--- src/rtl/i2c_pkg.sv ---
// Shared types and bus constants for the I2C register-file target.
`timescale 1ns/1ps
package i2c_pkg;

    typedef enum logic [3:0] {
        IDLE,
        ADDR,
        ADDR_ACK,
        PTR,
        PTR_ACK,
        WDATA,
        WDATA_ACK,
        RDATA,
        RDATA_ACK,
        IGNORE
    } i2c_tgt_state_t;

    localparam logic I2C_ACK     = 1'b0;
    localparam logic I2C_NACK    = 1'b1;
    localparam logic I2C_RW_READ = 1'b1;

endpackage

--- src/rtl/i2c_bus_sync.sv ---
// Brings scl/sda into the core_clk domain and flags edges plus START/STOP.
`timescale 1ns/1ps
module i2c_bus_sync (
    input  logic core_clk,
    input  logic core_rst,
    input  logic scl_i,
    input  logic sda_i,
    output logic scl_rise,
    output logic scl_fall,
    output logic start_det,
    output logic stop_det,
    output logic sda_s
);

    logic scl_meta;
    logic scl_s;
    logic scl_prev;
    logic sda_meta;
    logic sda_prev;

    // Idle bus is high, so everything resets to 1 to avoid phantom edges.
    always_ff @(posedge core_clk or posedge core_rst) begin
        if (core_rst) begin
            scl_meta <= 1'b1;
            scl_s    <= 1'b1;
            scl_prev <= 1'b1;
            sda_meta <= 1'b1;
            sda_s    <= 1'b1;
            sda_prev <= 1'b1;
        end else begin
            scl_meta <= scl_i;
            scl_s    <= scl_meta;
            scl_prev <= scl_s;
            sda_meta <= sda_i;
            sda_s    <= sda_meta;
            sda_prev <= sda_s;
        end
    end

    assign scl_rise  = scl_s & ~scl_prev;
    assign scl_fall  = ~scl_s & scl_prev;
    assign start_det = scl_s & sda_prev & ~sda_s;
    assign stop_det  = scl_s & ~sda_prev & sda_s;

endmodule

--- src/rtl/i2c_target_regs.sv ---
// EEPROM-style I2C target: pointer byte after the address, then auto-incrementing
// register writes or reads. Oversamples the bus on core_clk, never stretches scl.
`timescale 1ns/1ps
module i2c_target_regs #(
    parameter logic [6:0] TARGET_ADDR = 7'h50,
    parameter int         DEPTH       = 16,
    localparam int        PTR_W       = $clog2(DEPTH)
) (
    input  logic             core_clk,
    input  logic             core_rst,
    input  logic             scl_i,
    input  logic             sda_i,
    output logic             sda_oe,
    output logic             wr_valid,
    output logic [PTR_W-1:0] wr_addr,
    output logic [7:0]       wr_data,
    output logic             busy
);

    import i2c_pkg::*;

    logic scl_rise;
    logic scl_fall;
    logic start_det;
    logic stop_det;
    logic sda_s;

    i2c_tgt_state_t state;
    i2c_tgt_state_t state_next;

    logic [7:0]       shift;
    logic [2:0]       bit_cnt;
    logic             ack_phase;
    logic             rw;
    logic [PTR_W-1:0] pointer;
    logic [7:0]       regs [DEPTH];

    logic [7:0] rx_byte;
    logic       byte_done;
    logic       addr_match;

    i2c_bus_sync u_sync (
        .core_clk  (core_clk),
        .core_rst  (core_rst),
        .scl_i     (scl_i),
        .sda_i     (sda_i),
        .scl_rise  (scl_rise),
        .scl_fall  (scl_fall),
        .start_det (start_det),
        .stop_det  (stop_det),
        .sda_s     (sda_s)
    );

    assign rx_byte    = {shift[6:0], sda_s};
    assign byte_done  = scl_rise && (bit_cnt == 3'd7);
    assign addr_match = (rx_byte[7:1] == TARGET_ADDR) && (TARGET_ADDR != 7'h00);

    always_ff @(posedge core_clk or posedge core_rst) begin
        if (core_rst) begin
            state <= IDLE;
        end else begin
            state <= state_next;
        end
    end

    // ACK states span two scl_falls: the first starts driving, the second ends it.
    always_comb begin
        state_next = state;
        if (stop_det) begin
            state_next = IDLE;
        end else if (start_det) begin
            state_next = ADDR;
        end else begin
            case (state)
                ADDR:      if (byte_done) state_next = addr_match ? ADDR_ACK : IGNORE;
                ADDR_ACK:  if (scl_fall && ack_phase) state_next = (rw == I2C_RW_READ) ? RDATA : PTR;
                PTR:       if (byte_done) state_next = PTR_ACK;
                PTR_ACK:   if (scl_fall && ack_phase) state_next = WDATA;
                WDATA:     if (byte_done) state_next = WDATA_ACK;
                WDATA_ACK: if (scl_fall && ack_phase) state_next = WDATA;
                RDATA:     if (scl_fall && (bit_cnt == 3'd7)) state_next = RDATA_ACK;
                RDATA_ACK: begin
                    if (scl_rise && (sda_s == I2C_NACK)) begin
                        state_next = IGNORE;
                    end else if (scl_fall && ack_phase) begin
                        state_next = RDATA;
                    end
                end
                default:   state_next = state;
            endcase
        end
    end

    // Datapath mirrors the FSM decisions; START beats a coincident scl_rise.
    always_ff @(posedge core_clk or posedge core_rst) begin
        if (core_rst) begin
            sda_oe    <= 1'b0;
            wr_valid  <= 1'b0;
            wr_addr   <= '0;
            wr_data   <= 8'h00;
            busy      <= 1'b0;
            shift     <= 8'h00;
            bit_cnt   <= 3'd0;
            ack_phase <= 1'b0;
            rw        <= 1'b0;
            pointer   <= '0;
            for (int i = 0; i < DEPTH; i++) begin
                regs[i] <= 8'h00;
            end
        end else begin
            wr_valid <= 1'b0;
            if (stop_det) begin
                sda_oe    <= 1'b0;
                busy      <= 1'b0;
                bit_cnt   <= 3'd0;
                ack_phase <= 1'b0;
            end else if (start_det) begin
                sda_oe    <= 1'b0;
                bit_cnt   <= 3'd0;
                ack_phase <= 1'b0;
            end else begin
                case (state)
                    ADDR: begin
                        if (scl_rise) begin
                            shift   <= rx_byte;
                            bit_cnt <= bit_cnt + 3'd1;
                            if (bit_cnt == 3'd7) begin
                                rw   <= rx_byte[0];
                                busy <= addr_match;
                            end
                        end
                    end
                    PTR: begin
                        if (scl_rise) begin
                            shift   <= rx_byte;
                            bit_cnt <= bit_cnt + 3'd1;
                            if (bit_cnt == 3'd7) begin
                                pointer <= rx_byte[PTR_W-1:0];
                            end
                        end
                    end
                    WDATA: begin
                        if (scl_rise) begin
                            shift   <= rx_byte;
                            bit_cnt <= bit_cnt + 3'd1;
                            if (bit_cnt == 3'd7) begin
                                regs[pointer] <= rx_byte;
                                wr_valid      <= 1'b1;
                                wr_addr       <= pointer;
                                wr_data       <= rx_byte;
                                pointer       <= pointer + PTR_W'(1);
                            end
                        end
                    end
                    ADDR_ACK, PTR_ACK, WDATA_ACK: begin
                        if (scl_fall) begin
                            if (!ack_phase) begin
                                sda_oe    <= ~I2C_ACK;
                                ack_phase <= 1'b1;
                            end else begin
                                ack_phase <= 1'b0;
                                bit_cnt   <= 3'd0;
                                if ((state == ADDR_ACK) && (rw == I2C_RW_READ)) begin
                                    shift  <= regs[pointer];
                                    sda_oe <= ~regs[pointer][7];
                                end else begin
                                    sda_oe <= 1'b0;
                                end
                            end
                        end
                    end
                    RDATA: begin
                        if (scl_fall) begin
                            if (bit_cnt == 3'd7) begin
                                sda_oe  <= 1'b0;
                                bit_cnt <= 3'd0;
                                pointer <= pointer + PTR_W'(1);
                            end else begin
                                shift   <= {shift[6:0], 1'b0};
                                sda_oe  <= ~shift[6];
                                bit_cnt <= bit_cnt + 3'd1;
                            end
                        end
                    end
                    RDATA_ACK: begin
                        if (scl_rise && (sda_s == I2C_ACK)) begin
                            ack_phase <= 1'b1;
                        end else if (scl_fall && ack_phase) begin
                            ack_phase <= 1'b0;
                            bit_cnt   <= 3'd0;
                            shift     <= regs[pointer];
                            sda_oe    <= ~regs[pointer][7];
                        end
                    end
                    default: begin
                        sda_oe <= 1'b0;
                    end
                endcase
            end
        end
    end

endmodule

--- config.mk ---
export PLATFORM = asap7
export DESIGN_NAME = i2c_target_regs
export DESIGN_NICKNAME = d
export VERILOG_FILES = /design/src/rtl/i2c_pkg.sv /design/src/rtl/i2c_bus_sync.sv /design/src/rtl/i2c_target_regs.sv
export SDC_FILE = /design/constraint.sdc
export NUM_CORES = 1
export LEC_CHECK = 0
export BUFFER_PORTS_ARGS = -buffer_cell BUFx4_ASAP7_75t_R
export CAP_MARGIN = 20
export CORE_UTILIZATION = 65
export CORNER = TC
export DETAILED_ROUTE_END_ITERATION = 6
export GPL_TIMING_DRIVEN = 0
export HOLD_SLACK_MARGIN = 15.0
export PLACE_DENSITY_LB_ADDON = 0.15
export SETUP_SLACK_MARGIN = 20.0
export SYNTH_ARGS = -nofsm -noshare
export SYNTH_HDL_FRONTEND = slang
export SYNTH_SLANG_ARGS = --single-unit
export TNS_END_PERCENT = 10
--- constraint.sdc ---
# times in ps, capacitances in fF
create_clock -name core_clk -period 1185 [get_ports core_clk]
set_input_delay 177.75 -clock core_clk [delete_from_list [all_inputs] [get_ports core_clk]]
set_output_delay 177.75 -clock core_clk [all_outputs]
set_load 1 [all_outputs]
==> impl_metrics.py <==
metrics = {
    "global_routing": {
        "grt_max_degree": 58,
        "grt_pass1_vias": 8695,
        "track_usage_pct": 13.7,
        "use_m4_pct": 3.19,
        "use_m2_pct": 33.2,
        "m3_usage_pct": 28.5,
        "grt-busiest-layer": "M2",
        "grt.overflow.total": 0,
        "grt_pass1_wl_um": 4770,
    },
    "setup_path": {
        "start_kind": "flip-flop",
        "worstPathMaxFanout": 10,
        "worstPathRequired_ps": 1251,
        "path_cells": "OR3x2 > OR3x1 > OR4x2 > BUFx6f > OR3x1 > BUFx6f > AND2x2 > AOI21x1",
        "r2r_end": "regs[89]",
        "rrSetupSlack_ps": 804,
        "crit_path_max_incr_delay_ps": 77,
        "crit-reg2reg-launch": "bit_cnt[0]",
        "critPathSlowestCell": "DFFASRHQNx1",
        "worstSetupPathType": "reg2reg",
        "crit_path_end_kind": "flip-flop",
        "rr_worst_depth": 8,
        "arrival_ps": 448,
    },
    "pwr": {
        "peakVddDrop_v": 0.00148,
        "p_total_mw": 0.410,
        "leakagePower_nw": 130,
        "pwr_density_cell_nw_per_um2": 2590,
    },
    "hold_path": {
        "min_to": "u_sync.sda_s",
        "hold_path_class": "reg2reg",
        "min_path_cells": 1,
        "hp-start": "u_sync.sda_meta",
    },
    "route": {
        "drc": 0,
        "vias": 9866,
        "antenna_left": 0,
        "via_per_inst": 7.72,
        "drt-total-wl_um": 3080,
        "wl_per_cell_um": 2.41,
        "dr.pass1.iters": 4,
        "drt-initial-drc-count": 282,
    },
    "timing": {
        "setup_viol": 0,
        "drv_slew": 0,
        "tightest_slew_ps": 113,
        "slew_headroom_pct": 64.6,
        "hold_violations": 0,
        "skew_ps": 9.72,
        "max_freq_mhz": 2620,
        "period_share_pct": 32.2,
        "fin_tns_setup_ps": 0,
        "rsz0062_at_grt": "no",
        "fin_ws_ps": 804,
        "fin_crit_ps": 381,
        "hold_slack_ps": 43.3,
    },
    "floorplanning": {
        "core_area_sq_um": 208,
        "row_count": 53,
        "die_h_um": 16.6,
        "die_area_sq_um": 275,
        "die_w_um": 16.6,
        "io_pins": 19,
        "initial_utilization_pct": 66.5,
    },
    "clock_network": {
        "clkTransAtPathRegs_ps": 19,
        "cts.sinks": 169,
        "cts_hold_buf": 0,
        "cts-buffers-inserted": 17,
        "clkLatencyLatePin_ps": 90,
        "cts.htree.levels": 4,
        "cts_buffer_depth": 2,
        "cts_setup_buffers": 0,
        "clockRootBuffer": "BUFx4",
        "cts_resized": 0,
        "cts_tree": "done",
    },
    "layout": {
        "drive_gt1_share_pct": 34.0,
        "finalNetCount": 1163,
        "area_growth_pct": 14.6,
        "utilization_pct": 76.1,
        "n_antenna_cell": 0,
    },
    "placement": {
        "place_ws_ps": 808,
        "hpwl_um": 2190,
        "routabilityCongestion": 0.618,
        "portBuffers": 18,
    },
    "run": {
        "cap_violations": 0,
    },
    "synth": {
        "synth.avg_cell_area_sq_um": 0.145,
        "syn_area_sq_um": 138,
        "synthArstFlopShare_pct": 100,
        "ys_warn_count": 1,
        "synth_seq_cells": 169,
        "yosys_most_used_dff": "DFFASRHQNx1",
        "ys_types": 37,
        "ys_seq_area_share_pct": 46.4,
        "synthCells": 951,
    },
    "outcome": {
        "status": "completed",
    },
}
[layout make-up]
| type | instances | area, sq um |
|---|---|---|
| Tie cell | 169 | 7.39 |
| Clock buffer | 18 | 3.57 |
| Buffer | 87 | 7.07 |
| Sequential cell | 169 | 64.1 |
| Inverter | 70 | 3.12 |
| Timing Repair Buffer | 21 | 3.15 |
| Tap cell | 106 | 3.09 |
| Clock inverter | 14 | 2.93 |
| Fill cell | 1028 | 49.6 |
| Multi-Input combinational cell | 624 | 63.9 |
[how the worst max path moves through the flow]
stage	start	cells past startpoint	slack (ps)	to
after global routing	bit_cnt[0]	8	801	regs[120]
after detailed placement	bit_cnt[0]	8	808	regs[105]
after global placement	core_rst	2	176	u_sync.scl_meta
after CTS	bit_cnt[0]	8	811	regs[106]
after floorplan	core_rst	1	356	u_sync.scl_meta
final	bit_cnt[0]	8	804	regs[89]
[layout by cell type (no fill, tap or decap), drive strengths merged, types with 6 or more instances in the layout]
cell       netlist  final
CKINVDC          0      6
AND2           136    136
OR4              7      7
BUF             87    126
AND4            14     14
AO21            35     35
TIEHI            1    169
AND3            24     24
INV             70     78
OR2              8      8
OR3             29     29
OA21            43     43
DFFASRHQN      169    169
AO221            6      6
OAI22            9      9
AOI21          121    121
OA22             9      9
NOR2            12     12
OA211           49     49
OAI21           15     15
NAND2           87     87
[sequential cells by signal, summed over array words and instances (netlist names), 3 cells and up]
name	count
regs	128
pointer	4
wr_addr	4
bit_cnt	3
state	4
shift	7
wr_data	8
[critical path, delay by kind of cell (launching register included)]
family	cells	cell delay, ps
and+or+nand+nor	5	209
DFF	1	77
buffers and inverters	2	55
AOI/OAI and AO/OA	1	13
[cell usage after synthesis (2+ instances only)]
library cell	count	area share, %
AND2x2	136	8.6
AND3x1	24	1.5
AND4x1	14	1.0
AO21x1	35	2.2
AO221x1	6	0.63
AO222x2	2	0.25
AO32x1	2	0.17
AOI21x1	121	10
AOI22x1	2	0.21
BUFx2	77	4.1
BUFx6f	10	1.1
DFFASRHQNx1	169	46
INVx1	69	2.2
NAND2x1	87	5.5
NAND3x1	2	0.23
NOR2x1	12	0.76
OA211x2	49	4.1
OA21x2	43	3.2
OA22x2	9	0.95
OA31x2	3	0.47
OAI21x1	15	1.3
OAI22x1	9	0.95
OR2x2	8	0.51
OR3x1	28	1.8
OR4x1	6	0.44
XOR2x2	2	0.23
[power by group]
part	leakage, nW	total [mW]	internal (mW)	switching [mW]
logic	98.4	0.147	0.0502	0.0963
clock network	7.61	0.149	0.0715	0.0777
registers	24.2	0.114	0.108	0.00665
[per-stage QoR]
step | std cells | cell area (sq um)
after floorplan | 1119 | 145
after global placement | 1243 | 150
after detailed placement | 1246 | 152
after CTS | 1278 | 158
after global routing | 1278 | 158
final | 1278 | 158
[routing by layer]
layer	vias up	routed length (um)
M1	3454	-
M2	5456	991
M3	887	1600
M4	69	454
M5	0	40
M6	0	0
M7	-	0
[logic make-up after synthesis]
family	after synthesis	share of synthesized area, %
AOI/OAI and AO/OA	300	25.2
xor gates and xnor gates	3	0.348
buffers and inverters	157	7.35
DFF	169	46.4
other	1	0.0317
and+or+nand+nor	321	20.7
(Power assumes the default switching activity.)
